File: config.mk
export PLATFORM = ihp-sg13g2
export DESIGN_NAME = legv8_mem_arbiter
export DESIGN_NICKNAME = d
export VERILOG_FILES = /design/src/rtl/legv8_mem_pkg.sv /design/src/rtl/legv8_mem_prio.sv /design/src/rtl/legv8_mem_arbiter.sv
export SDC_FILE = /design/constraint.sdc
export NUM_CORES = 1
export LEC_CHECK = 0
export ABC_AREA = 1
export BUFFER_PORTS_ARGS = -buffer_cell sg13g2_buf_4
export CAP_MARGIN = 10
export CELL_PAD_IN_SITES_DETAIL_PLACEMENT = 0
export CELL_PAD_IN_SITES_GLOBAL_PLACEMENT = 1
export CORE_ASPECT_RATIO = 1.1
export CORE_UTILIZATION = 35
export CTS_CLUSTER_DIAMETER = 200
export DETAILED_ROUTE_END_ITERATION = 10
export GPL_TIMING_DRIVEN = 0
export HOLD_SLACK_MARGIN = 0.05
export PLACE_DENSITY = 0.78
export SLEW_MARGIN = 20
export SYNTH_ARGS = -nofsm -noshare
export SYNTH_HDL_FRONTEND = slang
export SYNTH_HIERARCHICAL = 1
export SYNTH_SLANG_ARGS = --single-unit
File: constraint.sdc
create_clock -name clock -period 1.3 [get_ports clock]
set_input_delay 0.26 -clock clock [delete_from_list [all_inputs] [get_ports clock]]
set_output_delay 0.26 -clock clock [all_outputs]
set_load 0.005 [all_outputs]
File: src/rtl/legv8_mem_pkg.sv
// Shared types and constants for the LEGv8 unified-memory arbiter.
package legv8_mem_pkg;

  typedef enum logic [1:0] {
    IDLE   = 2'd0,
    ACCESS = 2'd1,
    RESP   = 2'd2
  } state_t;

  typedef enum logic {
    OWN_IF = 1'b0,
    OWN_D  = 1'b1
  } owner_t;

  localparam int WORD_ALIGN_BITS = 3;

endpackage

File: src/rtl/legv8_mem_prio.sv
// Combinational fetch/data priority: data wins unless the streak limit is hit while fetch waits.
module legv8_mem_prio (
  input  logic if_req,
  input  logic d_req,
  input  logic streak_full,
  output logic if_gnt,
  output logic d_gnt
);

  assign d_gnt  = d_req & ~(streak_full & if_req);
  assign if_gnt = if_req & ~d_gnt;

endmodule

File: src/rtl/legv8_mem_arbiter.sv
// Shares one fixed-latency 64-bit memory between instruction fetch and LDUR/STUR,
// sequencing each access as grant -> MEM_LAT access cycles -> one response cycle.
module legv8_mem_arbiter
  import legv8_mem_pkg::*;
#(
  parameter int MEM_LAT    = 2,
  parameter int MAX_STREAK = 4
) (
  input  logic        clock,
  input  logic        reset,
  input  logic        if_req,
  input  logic [63:0] if_addr,
  output logic        if_gnt,
  output logic        if_valid,
  output logic [31:0] if_rdata,
  input  logic        d_req,
  input  logic        d_we,
  input  logic [63:0] d_addr,
  input  logic [63:0] d_wdata,
  output logic        d_gnt,
  output logic        d_valid,
  output logic [63:0] d_rdata,
  output logic        mem_en,
  output logic        mem_we,
  output logic [63:0] mem_addr,
  output logic [63:0] mem_wdata,
  input  logic [63:0] mem_rdata,
  output logic        stall,
  output logic        busy
);

  localparam int SW = $clog2(MAX_STREAK + 1);

  state_t        state, state_nx;
  owner_t        owner;
  logic [3:0]    cnt;
  logic          lat_we;
  logic [63:0]   lat_addr;
  logic [63:0]   lat_wdata;
  logic [SW-1:0] streak;

  logic window, arb_if, arb_d, streak_full, grant, last_access;

  assign streak_full = (streak == SW'(MAX_STREAK));

  legv8_mem_prio u_prio (
    .if_req      (if_req),
    .d_req       (d_req),
    .streak_full (streak_full),
    .if_gnt      (arb_if),
    .d_gnt       (arb_d)
  );

  // Grants are only offered while the memory is not being driven.
  assign window      = (state == IDLE) || (state == RESP);
  assign if_gnt      = window & arb_if;
  assign d_gnt       = window & arb_d;
  assign grant       = if_gnt | d_gnt;
  assign stall       = if_req & ~if_gnt;
  assign last_access = (state == ACCESS) && (cnt == 4'd0);

  assign mem_addr  = {lat_addr[63:WORD_ALIGN_BITS], {WORD_ALIGN_BITS{1'b0}}};
  assign mem_wdata = lat_wdata;

  always_ff @(posedge clock or negedge reset) begin
    if (!reset) state <= IDLE;
    else        state <= state_nx;
  end

  always_comb begin
    state_nx = state;
    mem_en   = 1'b0;
    mem_we   = 1'b0;
    if_valid = 1'b0;
    d_valid  = 1'b0;
    busy     = (state != IDLE);
    case (state)
      IDLE: begin
        if (grant) state_nx = ACCESS;
      end
      ACCESS: begin
        mem_en = 1'b1;
        mem_we = lat_we;
        if (cnt == 4'd0) state_nx = RESP;
      end
      RESP: begin
        if_valid = (owner == OWN_IF);
        d_valid  = (owner == OWN_D);
        state_nx = grant ? ACCESS : IDLE;
      end
      default: state_nx = IDLE;
    endcase
  end

  // Request latching, latency counter, starvation streak and read-data capture.
  always_ff @(posedge clock or negedge reset) begin
    if (!reset) begin
      owner     <= OWN_IF;
      cnt       <= 4'd0;
      lat_we    <= 1'b0;
      lat_addr  <= 64'd0;
      lat_wdata <= 64'd0;
      streak    <= '0;
      if_rdata  <= 32'd0;
      d_rdata   <= 64'd0;
    end else begin
      if (grant) cnt <= 4'(MEM_LAT - 1);
      else if (state == ACCESS && cnt != 4'd0) cnt <= cnt - 4'd1;

      if (d_gnt) begin
        owner     <= OWN_D;
        lat_we    <= d_we;
        lat_addr  <= d_addr;
        lat_wdata <= d_wdata;
        if (!if_req)          streak <= '0;
        else if (!streak_full) streak <= streak + 1'b1;
      end else if (if_gnt) begin
        owner     <= OWN_IF;
        lat_we    <= 1'b0;
        lat_addr  <= if_addr;
        streak    <= '0;
      end

      if (last_access) begin
        if (owner == OWN_IF)
          if_rdata <= lat_addr[2] ? mem_rdata[63:32] : mem_rdata[31:0];
        else if (!lat_we)
          d_rdata <= mem_rdata;
      end
    end
  end

endmodule

After elaboration in Yosys (flattened, before gate mapping)
Cells that the tools add are included.

word-level totals
  input bits = 261
  bits in read-only memories = 0
  bits in latches = 0
  register bits = 235
  word-level logic and storage cells = 62
  memory bits (writable) = 0
  output and inout bits = 232
  memories kept = 0

cells by class
  magnitude comparators = 0
  bitwise operators = 12
  mux-type cells = 20
  reduce and logical (&&, ||, !) cells = 13
  eq/ne operators = 6
  shifts and indexed selects = 0
  $mul = 0
  div/mod/pow operators = 0
  add/sub/neg operators = 2

operators with widths
  kind                                                                 count
  64-bit two-way mux                                                   2
  32-bit two-way mux                                                   1
  3-bit two-way mux                                                    4
  1-bit two-way mux                                                    8
  4-bit two-way mux                                                    2
  1-bit AND                                                            6
  2-bit one-hot mux with 3 select lines                                1
  2-bit AND reduction                                                  3
  2-bit nonzero test                                                   3
  1-bit NOT                                                            5
  4-bit logical NOT                                                    1
  2-bit two-way mux                                                    2
  4-bit nonzero test                                                   1
  4-bit by 1-bit subtractor with 4-bit output (second input constant)  1
  3-bit by 1-bit adder with 3-bit output (second input constant)       1
  3-bit == test (second input constant)                                1
  3-bit != test (second input constant)                                1
  3-bit AND reduction                                                  1
  2-bit by 1-bit == test with 1-bit output (second input constant)     1
  2-bit == test (second input constant)                                1
  1-bit logical AND                                                    2
  2-bit logical NOT                                                    1
  2-bit by 1-bit != test with 1-bit output (second input constant)     1
  2-bit != test (second input constant)                                1
  2 further kinds                                                      2

Logic depth before layout (Yosys ltp)
Gate-level depths: netlist of the first run.

  depth in word-level cells = 10
  depth in mapped cells = 11
  depth with buffers taken out = 10

Cells and area by module
The synthesis of the first run kept the hierarchy.

modules (own cells, without submodules)
  module             cells each  area each (sq um)  times used  sequential area each (sq um)
  legv8_mem_arbiter  1136        20221.5            1           11414.4
  legv8_mem_prio     5           54.4               1           0.0

Least setup slack after synthesis of the first run
OpenSTA, ideal clock, no wires.

  kind = register to register
  start point = reg streak[2]
  end point = reg lat_wdata[34], in the netlist mem_wdata[34]
  arrival = 1.202 ns
  period minus slack after synthesis = 1.324 ns
  path buffers = 3
  slack = -0.024 ns
  data required time = 1.178 ns
  cell stages (with the launch flop) = 9
  library setup time = 0.122 ns
  cell sequence = dfrbpq_1 inv_1 nor3_1 a21oi_2 nand2_2 buf_4 buf_4 buf_2 mux2_1

between the ends
  word-level cells in the longest chain between the ends = 5

RTL lines
  what                    line                      text
  from (decl)             legv8_mem_arbiter.sv:40   logic [SW-1:0] streak;
  from (signal assigned)  legv8_mem_arbiter.sv:116  else if (!streak_full) streak <= streak + 1'b1;
  3-bit == test           legv8_mem_arbiter.sv:44   assign streak_full = (streak == SW'(MAX_STREAK));
  via streak_full         legv8_mem_arbiter.sv:42   logic window, arb_if, arb_d, streak_full, grant, last_access;
  1-bit AND               legv8_mem_prio.sv:10      assign d_gnt = d_req & ~(streak_full & if_req);
  1-bit NOT               legv8_mem_prio.sv:10
  1-bit AND               legv8_mem_prio.sv:10
  via arb_d               legv8_mem_arbiter.sv:42
  1-bit AND               legv8_mem_arbiter.sv:57   assign d_gnt = window & arb_d;
  to (signal assigned)    legv8_mem_arbiter.sv:114  lat_wdata <= d_wdata;
  to (decl)               legv8_mem_arbiter.sv:39   logic [63:0] lat_wdata;

The timed path passes the listed nets, and every way through them passes these cells.
A chain may end at the register's enable or synchronous reset.

Worst setup path in the final report of the first run
  start point = reg streak[2]
  end point = out stall

between the ends
  word-level cells in the longest chain between the ends = 9

RTL lines
  what             line                     text
  3-bit == test    legv8_mem_arbiter.sv:44
  via streak_full  legv8_mem_arbiter.sv:42
  1-bit AND        legv8_mem_prio.sv:10
  1-bit NOT        legv8_mem_prio.sv:10
  1-bit AND        legv8_mem_prio.sv:10
  1-bit NOT        legv8_mem_prio.sv:11     assign if_gnt = if_req & ~d_gnt;
  1-bit AND        legv8_mem_prio.sv:11
  via arb_if       legv8_mem_arbiter.sv:42
  1-bit AND        legv8_mem_arbiter.sv:56  assign if_gnt = window & arb_if;
  1-bit NOT        legv8_mem_arbiter.sv:59  assign stall = if_req & ~if_gnt;
  1-bit AND        legv8_mem_arbiter.sv:59
  to (decl)        legv8_mem_arbiter.sv:28  output logic stall,

The timed path passes the listed nets, and every way through them passes these cells.

==> impl_metrics.csv, run 1 <==
group,metric,value,unit
global_route,overflow,0,
floorplanning,die_w,264,µm
floorplanning,nWellTaps,0,
synth,syn_area,0.0203,mm²
routing,via_per_inst,5.50,
timing,worst_pin_slew,0.275,ns
timing,fmax,0.728,GHz
synth,avgSynthCellArea,17.8,µm²
setup_path,worstPathRequired,1.04,ns
routing,wl_metal4,969,µm
final_layout,seq_area,0.0114,mm²
synth,yosysSeqAreaShare,0.563,
clocking,ctsHoldBuffers,0,
power,peakVddDrop,18800,µV
synth,synth.distinct_cells,22,
floorplanning,rows,66,
routing,top_layer_used,"Metal5",
setup_path,path_class,"flip-flop to primary output",
timing,setup_viol,45,
timing,period_needed,1.37,ns
floorplanning,fp.dieH,287,µm
clocking,tritoncts,"built",
setup_path,worst_setup_path_start_kind,"flip-flop",
status,violations,"negative setup slack",
final_layout,final_common_cell,"buf_4",
setup_path,r2r-start,"streak[2]",
clocking,root_buffer,"buf_8",
timing,setup_ws,-0.0727,ns
final_layout,multi_input_area,0.00729,mm²
floorplanning,ioPinCount,493,
place,gp_congestion,0.649,
global_route,grt_pass1_vias,11251,
final_layout,area_delta_synth_final,58.9,%
timing,slew_viol_final,0,
hold_path,hold_class,"input pin to flip-flop",
clocking,clkLatencyLatePin,0.30,ns
power,p_total,0.0368,W
routing,wirelength_metal2,31200,µm
setup_path,endpoint_kind,"primary output",
status,status,"complete, but fails checks",
clocking,cts_num_sinks,233,
final_layout,layoutNonFillerInstCount,1838,
global_route,grt_antenna_before_repair,0,
setup_path,r2r-end,"mem_wdata[58]",
timing,skew,0.00973,ns
routing,first_pass_iters,4,
clocking,htree_levels,3,
setup_path,regToRegSetupSlack,-0.04,ns
timing,fin_crit_sh,1.06,
routing,wl,65000,µm
final_layout,final_util,0.564,
final_layout,final_nets,2097,
floorplanning,start_util,0.355,
routing,wl_metal3,32800,µm
routing,drc,0,
setup_path,cp.arrival,1.11,ns
global_route,grt_pass1_wl,92100,µm
final_layout,drive_gt1_frac,0.496,
timing,drv_fanout,0,
timing,rsz0062_at_grt,"true",
routing,wire_per_inst,35.4,µm
setup_path,cp_max_fo,5,
place,dp.final_hpwl,53600,µm
timing,hold_viol_final,0,
setup_path,startpoint,"streak[2]",
synth,yosysWarnings,4,
floorplanning,dieArea,0.0760,mm²
final_layout,fill_cells,3011,
setup_path,worstSetupEndpoint,"stall",
global_route,grt_max_degree,9,
synth,syn_inst,1141,
job,drv_cap,0,
power,leakage,1890,nW
global_route,track_usage,0.110,
final_layout,n_antenna_cell,0,
routing,vias,10114,
clocking,cts.reportedPaths.clkPinSlew,0.03,ns
final_layout,layout_common_cells,"504 x buf_4, 228 x dfrbpq_1, 212 x nand2_2",
routing,drtIter0Drc,465,
power,power_density,1140,mW/mm²
floorplanning,core,0.0571,mm²
synth,ys_ff_latch,233,
clocking,cts_buffers,39,
clocking,cts_buffer_depth,3,
routing,postRouteAntennaNets,0,
timing,max_slew_margin,0.890,
setup_path,ff2ff_path_depth,13,
place,dp.cells,1743,
place,io_buffers,485,
[power by group]
part | switching, W | internal (W)
logic | 0.00594 | 0.00840
clock network | 0.00224 | 0.00419
registers | 0.00146 | 0.0146
total | 0.00964 | 0.0272
[metal layers]
metal,track usage,vias up
Metal1,-,5247
Metal2,0.241,4736
Metal3,0.200,126
Metal4,0.00165,5
Metal5,0,-
[critical path, cell delays in order, from the launching register on]
cell and delay, ns:
dfrbpq_2 0.19, inv_2 0.03, nor3_2 0.08, buf_2 0.12
inv_4 0.03, a21oi_2 0.07, nand2_2 0.07, inv_2 0.05
buf_8 0.08, nor2_2 0.03, buf_8 0.07
[per-stage QoR]
| stage | setup TNS, ns | area [µm²] | setup slack [ns] | hold slack (ns) |
|---|---|---|---|---|
| 2_1_floorplan | 0 | 20300 | 0.0941 | 0.254 |
| 3_3_place_gp | -172.11 | 27300 | -0.791 | 0.270 |
| 3_5_place_dp | -115.94 | 28200 | -0.824 | 0.276 |
| 4_1_cts | -1.95 | 31200 | -0.159 | 0.117 |
| 5_1_grt | -8.17 | 32200 | -0.137 | 0.111 |
| 6_report | -1.16 | 32200 | -0.0727 | 0.144 |
[cells by family after synthesis]
| logic type | count (synthesis) | synth area share |
|---|---|---|
| compound gates | 163 | 0.0735 |
| xor+xnor | 2 | 0.00143 |
| buf+inv | 184 | 0.0847 |
| flops | 233 | 0.563 |
| mux | 64 | 0.0573 |
| other cells | 1 | 0.000358 |
| simple gates | 494 | 0.220 |
[cell type report]
class,count,area share
flip-flops and latches,233,0.354
clock inverters,1,0.000169
inverters,48,0.00935
repair buffers,654,0.296
plain buffers,134,0.0595
tie cells,3,0.000676
clock buffers,42,0.0530
multi-input cells,723,0.226
[worst min path at each step]
stage	from	to	slack, ns	depth (start not counted)
6_report	mem_rdata[40]	d_rdata[40]	0.14	3
4_1_cts	mem_rdata[39]	d_rdata[39]	0.12	3
5_1_grt	mem_rdata[16]	d_rdata[16]	0.11	3
2_1_floorplan	cnt[3]	cnt[3]	0.25	2
3_3_place_gp	cnt[3]	cnt[3]	0.27	2
3_5_place_dp	cnt[3]	cnt[3]	0.28	2
[state kept, by name, indices dropped and copies added (netlist names)]
name	flops
state	2
streak	3
mem_wdata	64
cnt	4
d_rdata	64
owner	1
lat_addr	62
if_rdata	32
lat_we	1
[synthesized netlist by cell type]
master / number / share of area
dfrbpq_1: 233 / 0.56
nand2_2: 185 / 0.099
nand2_1: 127 / 0.045
nand3_1: 102 / 0.046
o21ai_1: 98 / 0.044
buf_1: 90 / 0.032
nor2_1: 73 / 0.026
mux2_1: 64 / 0.057
a21oi_1: 63 / 0.028
inv_1: 40 / 0.011
buf_2: 29 / 0.013
buf_8: 9 / 0.010
buf_16: 6 / 0.013
inv_2: 5 / 0.0018
nor3_1: 5 / 0.0022
inv_4: 3 / 0.0016
a21oi_2: 2 / 0.0014
buf_4: 2 / 0.0014
nor2_2: 2 / 0.0011
tielo: 1 / 0.00036
xnor2_1: 1 / 0.00072
xor2_1: 1 / 0.00072
[repair_timing]
action                     CTS  global route
setup buffers               35            31
setup endpoints to repair  227           215
gates resized for setup    174           120
pin swaps                    9            16
(Power assumes the default switching activity.)
==> run 2, diff against run 1 <==
--- a/config.mk
+++ b/config.mk
@@ -17,6 +17,7 @@
 export GPL_TIMING_DRIVEN = 0
 export HOLD_SLACK_MARGIN = 0.05
 export PLACE_DENSITY = 0.78
+export RECOVER_POWER = 100
 export SLEW_MARGIN = 20
 export SYNTH_ARGS = -nofsm -noshare
 export SYNTH_HDL_FRONTEND = slang
==> run 2 against run 1 <==
Against the previous run: critical path depth unchanged; combinational power decreased by 7%; sequential share of layout area increased by 0.55 points; power decreased by 3.4%; largest power group unchanged; sequential power about the same; the flow still finishes with violations (negative setup slack); utilization decreased by 0.86 points; count of clock-buffer cells in the layout unchanged.
==> impl_metrics.csv, run 2 (same netlist as run 1, synthesis figures left out) <==
group,metric,value,unit
hold_path,hold_path_startpoint,"mem_rdata[41]",
setup_path,cp_max_fo,5,
routing,vias,10183,
timing,drv_fanout,0,
setup_path,ff2ff_path_depth,13,
clocking,cts_buffer_depth,3,
global_route,grt_max_degree,9,
global_route,track_usage,0.110,
routing,drtIter0Drc,467,
setup_path,cp.arrival,1.11,ns
floorplanning,fp.dieH,287,µm
place,gp_congestion,0.649,
final_layout,final_nets,2097,
global_route,overflow,0,
timing,slew_viol_final,0,
floorplanning,start_util,0.355,
final_layout,final_util,0.556,
routing,first_pass_iters,4,
floorplanning,rows,66,
setup_path,slowest_stage,"dfrbpq_2",
power,power_density,1120,mW/mm²
floorplanning,core,0.0571,mm²
job,drv_cap,0,
final_layout,n_antenna_cell,0,
setup_path,worst_setup_path_start_kind,"flip-flop",
place,dp.final_hpwl,53600,µm
setup_path,path_cells,"inv_2 > nor3_2 > buf_2 > inv_4 > a21oi_2 > nand2_2 > inv_2 > buf_8 > nor2_2 > buf_8",
floorplanning,ioPinCount,493,
final_layout,area_delta_synth_final,56.5,%
timing,setup_viol,93,
setup_path,r2r-start,"streak[2]",
status,status,"complete, but fails checks",
setup_path,critPathTopFamily,"buffers and inverters",
clocking,ctsHoldBuffers,0,
routing,drc,0,
final_layout,final_common_cell,"buf_4",
global_route,grt_pass1_vias,11251,
timing,setup_ws,-0.0702,ns
clocking,root_buffer,"buf_8",
setup_path,path_class,"flip-flop to primary output",
clocking,cts.reportedPaths.clkPinSlew,0.03,ns
routing,via_per_inst,5.54,
timing,skew,0.00927,ns
setup_path,endpoint_kind,"primary output",
timing,hold_ws,0.144,ns
power,p_total,0.0356,W
place,io_buffers,485,
timing,hold_viol_final,0,
clocking,clkLatencyLatePin,0.30,ns
hold_path,hold_path_end,"d_rdata[41]",
global_route,grt_antenna_before_repair,0,
power,peakVddDrop,23100,µV
hold_path,hold_class,"input pin to flip-flop",
floorplanning,nWellTaps,0,
timing,period_needed,1.37,ns
routing,postRouteAntennaNets,0,
floorplanning,dieArea,0.0760,mm²
routing,wl,65500,µm
hold_path,min_path_cells,3,
status,violations,"negative setup slack",
timing,max_slew_margin,0.888,
clocking,tritoncts,"built",
power,leakage,1880,nW
clocking,cts_buffers,39,
timing,rsz0062_at_grt,"true",
setup_path,r2r-end,"mem_wdata[58]",
setup_path,worst-path-buf-inv,6,
routing,wire_per_inst,35.6,µm
clocking,cts_num_sinks,233,
final_layout,drive_gt1_frac,0.374,
final_layout,fill_cells,3062,
setup_path,worstPathRequired,1.04,ns
setup_path,cpPeakStageDelay,0.19,ns
floorplanning,die_w,264,µm
setup_path,regToRegSetupSlack,-0.05,ns
timing,fmax,0.730,GHz
global_route,grt_pass1_wl,92100,µm
clocking,htree_levels,3,
timing,fin_crit_sh,1.05,
place,pre_cts_ws,-0.824,ns
timing,worst_pin_slew,0.282,ns
final_layout,layout_common_cells,"281 x buf_4, 229 x buf_1, 228 x dfrbpq_1",
[run 2: worst max-delay path by stage]
stage | startpoint | end | slack [ns] | depth (start not counted)
2_1_floorplan | streak[2] | mem_wdata[34] | 0.09 | 8
3_3_place_gp | reset | d_rdata[40] | -0.79 | 1
3_5_place_dp | state[0] | d_rdata[26] | -0.82 | 13
4_1_cts | streak[2] | stall | -0.16 | 11
5_1_grt | streak[2] | stall | -0.14 | 10
6_report | streak[2] | stall | -0.07 | 10
[run 2: metal layers]
metal / vias to the layer above / wire [µm] / track usage
Metal1: 5246 / - / -
Metal2: 4806 / 31200 / 0.241
Metal3: 127 / 33100 / 0.200
Metal4: 4 / 1120 / 0.00165
Metal5: - / 37 / 0
[run 2: stage by stage]
stage	cells	setup TNS [ns]	cell area, µm²
floorplan	1143	0	20300
global placement	1628	-172.11	27300
detailed placement	1743	-115.94	28200
CTS	1817	-1.95	31200
global route	1838	-11.70	31700
finish	1838	-1.69	31700
[run 2: layout make-up]
cell class                      instances  area, µm²  share of cell area
Sequential cell                       233      11400               0.360
Timing Repair Buffer                  654       9070               0.286
Multi-Input combinational cell        723       7290               0.230
Buffer                                134       1920              0.0604
Clock buffer                           42       1710              0.0539
Inverter                               48        301             0.00949
Tie cell                                3       21.8            0.000686
Clock inverter                          1       5.44            0.000172
[run 2: where the power goes]
| group | internal (W) | total, W | switching, W |
|---|---|---|---|
| sequential | 0.0146 | 0.0159 | 0.00128 |
| combinational | 0.00739 | 0.0133 | 0.00589 |
| clock | 0.00419 | 0.00643 | 0.00224 |
| total | 0.0262 | 0.0356 | 0.00942 |
[run 2: worst register-to-register path, stage by stage, from the launching register on]
cell,delay (ns)
dfrbpq_2,0.19
inv_2,0.03
nor3_2,0.08
buf_2,0.10
a21oi_2,0.06
nand2_2,0.07
buf_2,0.09
buf_8,0.08
buf_16,0.08
buf_16,0.08
buf_16,0.07
buf_16,0.07
buf_16,0.07
mux2_1,0.15
[run 2: what timing repair did]
item | CTS | global route
setup endpoints to repair | 227 | 215
setup buffers | 35 | 31
pin swaps | 9 | 16
gates resized for setup | 174 | 120
==> run 3, diff against run 2 <==
--- a/config.mk
+++ b/config.mk
@@ -5,19 +5,20 @@
 export SDC_FILE = /design/constraint.sdc
 export NUM_CORES = 1
 export LEC_CHECK = 0
-export ABC_AREA = 1
+export ABC_AREA = 0
 export BUFFER_PORTS_ARGS = -buffer_cell sg13g2_buf_4
 export CAP_MARGIN = 10
 export CELL_PAD_IN_SITES_DETAIL_PLACEMENT = 0
 export CELL_PAD_IN_SITES_GLOBAL_PLACEMENT = 1
 export CORE_ASPECT_RATIO = 1.1
-export CORE_UTILIZATION = 35
+export CORE_UTILIZATION = 36
 export CTS_CLUSTER_DIAMETER = 200
 export DETAILED_ROUTE_END_ITERATION = 10
 export GPL_TIMING_DRIVEN = 0
 export HOLD_SLACK_MARGIN = 0.05
-export PLACE_DENSITY = 0.78
+export PLACE_DENSITY = 0.79
 export RECOVER_POWER = 100
+export REMOVE_ABC_BUFFERS = 1
 export SLEW_MARGIN = 20
 export SYNTH_ARGS = -nofsm -noshare
 export SYNTH_HDL_FRONTEND = slang
==> run 3 against run 2 <==
Against the previous run: the flow still finishes with violations (negative setup slack); largest power group unchanged; clock power is 0.6% lower; power is 8.1% lower; critical endpoint unchanged; final area is 10% lower.
==> impl_metrics.csv, run 3 <==
group,metric,value,unit
final_layout,final_common_cell,"mux2_1",
synth,synth.distinct_cells,28,
timing,drv_fanout,0,
routing,first_pass_iters,4,
setup_path,worstPathRequired,1.04,ns
final_layout,n_antenna_cell,0,
setup_path,cp_max_fo,4,
timing,fin_crit_sh,1.15,
global_route,grt_max_degree,9,
setup_path,r2r-end,"lat_addr[31]",
routing,wl,50900,µm
global_route,overflow,0,
final_layout,finalInstanceArea,0.0284,mm²
status,violations,"negative setup slack",
synth,yosys.area.top_type,"dfrbpq_1",
final_layout,layout_common_cells,"316 x mux2_1, 267 x buf_4, 230 x dfrbpq_1",
status,status,"complete, but fails checks",
setup_path,r2r-start,"streak[1]",
final_layout,seq_area,0.0114,mm²
power,p_seq_frac,0.479,
setup_path,slowest_stage,"dfrbpq_2",
clocking,cts.reportedPaths.clkPinSlew,0.03,ns
timing,period_needed,1.49,ns
synth,yosysSeqAreaShare,0.616,
power,power.switching,0.00690,W
timing,setup_ws,-0.195,ns
synth,syn_inst,712,
hold_path,hold_path_startpoint,"d_we",
final_layout,layoutNonFillerInstCount,1288,
timing,max_slew_margin,0.884,
global_route,grt_antenna_before_repair,0,
routing,drc,0,
global_route,grt_pass1_wl,70400,µm
setup_path,path_cells,"nand2b_1 > nor2_2 > nand2b_1 > and2_1 > nand2b_1 > buf_2 > buf_8 > and2_1 > buf_8",
timing,fmax,0.669,GHz
place,dp.cells,1191,
power,clkPwrFrac,0.195,
place,io_buffers,485,
setup_path,critPathMostFrequentCell,"nand2b_1",
clocking,htree_levels,3,
routing,via_per_inst,5.70,
clocking,tritoncts,"built",
floorplanning,ioPinCount,493,
clocking,ctsHoldBuffers,0,
setup_path,critPathTopFamily,"simple AND/OR/NAND/NOR gates",
hold_path,hold_path_end,"lat_we",
routing,drtIter0Drc,327,
floorplanning,core,0.0506,mm²
setup_path,cp.arrival,1.23,ns
final_layout,area_delta_synth_final,53.5,%
hold_path,hold_class,"input pin to flip-flop",
routing,postRouteAntennaNets,0,
setup_path,endpoint_kind,"primary output",
routing,wire_per_inst,39.5,µm
power,internal_power,0.0258,W
routing,vias,7339,
setup_path,cpPeakStageDelay,0.18,ns
final_layout,fill_cells,2514,
timing,setup_tns,-7.08,ns
synth,synth_commonest_cells,"316 x mux2_1, 233 x dfrbpq_1, 86 x buf_1",
synth,ys_ff_latch,233,
timing,slew_viol_final,0,
hold_path,min_path_cells,3,
synth,synth_top_area_frac,0.616,
synth,synth.most_common_cell,"mux2_1",
global_route,grt_pass1_vias,8322,
final_layout,final_nets,1547,
job,drv_cap,0,
timing,rsz0062_at_grt,"true",
floorplanning,nWellTaps,0,
clocking,cts_buffers,39,
setup_path,worst-path-buf-inv,3,
power,peakVddDrop,17200,µV
floorplanning,dieArea,0.0686,mm²
clocking,clkLatencyLatePin,0.29,ns
place,gp_congestion,0.620,
setup_path,regToRegSetupSlack,-0.15,ns
final_layout,drive_gt1_frac,0.298,
place,placed_area,0.0254,mm²
timing,hold_viol_final,0,
timing,skew,0.00710,ns
global_route,track_usage,0.0929,
final_layout,multi_input_area,0.00625,mm²
floorplanning,rows,62,
synth,synth_flop_cell,"dfrbpq_1",
setup_path,path_class,"flip-flop to primary output",
floorplanning,die_w,251,µm
power,switching_share,0.211,
timing,worst_pin_slew,0.291,ns
setup_path,ff2ff_path_depth,13,
place,dp.final_hpwl,40600,µm
synth,synth_area_leaders,"dfrbpq_1 62%, mux2_1 31%, buf_1 3.4%",
power,power_density,1150,mW/mm²
clocking,root_buffer,"buf_8",
timing,hold_ws,0.143,ns
floorplanning,start_util,0.366,
setup_path,worst_setup_path_start_kind,"flip-flop",
floorplanning,fp.dieH,273,µm
power,leakage,1670,nW
synth,avgSynthCellArea,26.0,µm²
clocking,cts_buffer_depth,3,
synth,yosysWarnings,4,
power,power_frac_comb,0.326,
clocking,cts_num_sinks,233,
timing,setup_viol,121,
synth,syn_area,0.0185,mm²
place,pre_cts_ws,-1.00,ns
-- run 3: changes by cell type after synthesis, moves of 61 or more --
cell     previous run  this run
a21oi_1            63         2
nand2_2           185         0
nor2_1             73         7
nand2_1           127         5
o21ai_1            98         7
nand3_1           102         5
mux2_1             64       316
-- run 3: metal layers --
layer / wire length [µm] / share of wire / GRT usage
Metal2: 26300 / 0.52 / 0.217
Metal5: 0 / 0 / 0
Metal4: 189 / 0.0037 / 0
Metal3: 24400 / 0.48 / 0.160
-- run 3: metrics by stage --
stage	util	total power, W
floorplan	-	0.0207
global placement	0.489	0.0268
detailed placement	0.503	0.0264
CTS	0.556	0.0335
global route	0.562	0.0340
finish	0.562	0.0327
-- run 3: logic make-up (layout without fill, tap and decap cells) --
| logic type | count (synthesis) | in the layout | share of synthesized area |
|---|---|---|---|
| compound gates | 10 | 10 | 0.00509 |
| xor+xnor | 2 | 2 | 0.00157 |
| buf+inv | 110 | 684 | 0.0476 |
| flops | 233 | 233 | 0.616 |
| mux | 316 | 316 | 0.309 |
| other cells | 1 | 3 | 0.000392 |
| simple gates | 40 | 40 | 0.0204 |
-- run 3: worst max path at each step --
| stage | end | cells after the start | slack (ns) | start |
|---|---|---|---|---|
| 6_report | stall | 9 | -0.19 | streak[1] |
| 5_1_grt | stall | 9 | -0.30 | streak[1] |
| 4_1_cts | d_gnt | 10 | -0.25 | streak[1] |
| 3_5_place_dp | mem_wdata[17] | 11 | -1.00 | d_req |
| 3_3_place_gp | d_gnt | 6 | -5.08 | d_req |
| 2_1_floorplan | streak[1] | 7 | -2.88 | streak[1] |
-- run 3: area by class of cell --
| cell class | instances | area share |
|---|---|---|
| Tie cell | 3 | 0.000765 |
| Sequential cell | 233 | 0.401 |
| Clock buffer | 42 | 0.0601 |
| Multi-Input combinational cell | 368 | 0.220 |
| Timing Repair Buffer | 634 | 0.315 |
| Inverter | 7 | 0.00287 |
| Clock inverter | 1 | 0.000191 |
-- run 3: tightest hold or removal path, cell delays in order --
cell and delay (ns):
buf_4 0.06, nand2_1 0.03, o21ai_1 0.04
-- run 3: power by group through the flow --
stage          clock network [W]  logic, W  registers, W
2_1_floorplan                  0   0.00491        0.0158
3_3_place_gp                   0    0.0108        0.0160
3_5_place_dp                   0    0.0105        0.0160
4_1_cts                  0.00646    0.0111        0.0160
5_1_grt                  0.00672    0.0113        0.0160
6_report                 0.00639    0.0107        0.0157
-- run 3: repair_timing --
action | CTS | global route
gates cloned | 0 | 0
gates resized for setup | 130 | 63
endpoints found under the setup margin | 246 | 207
hold endpoints to repair | 0 | 0
setup buffers | 43 | 27
pin swaps | 4 | 4
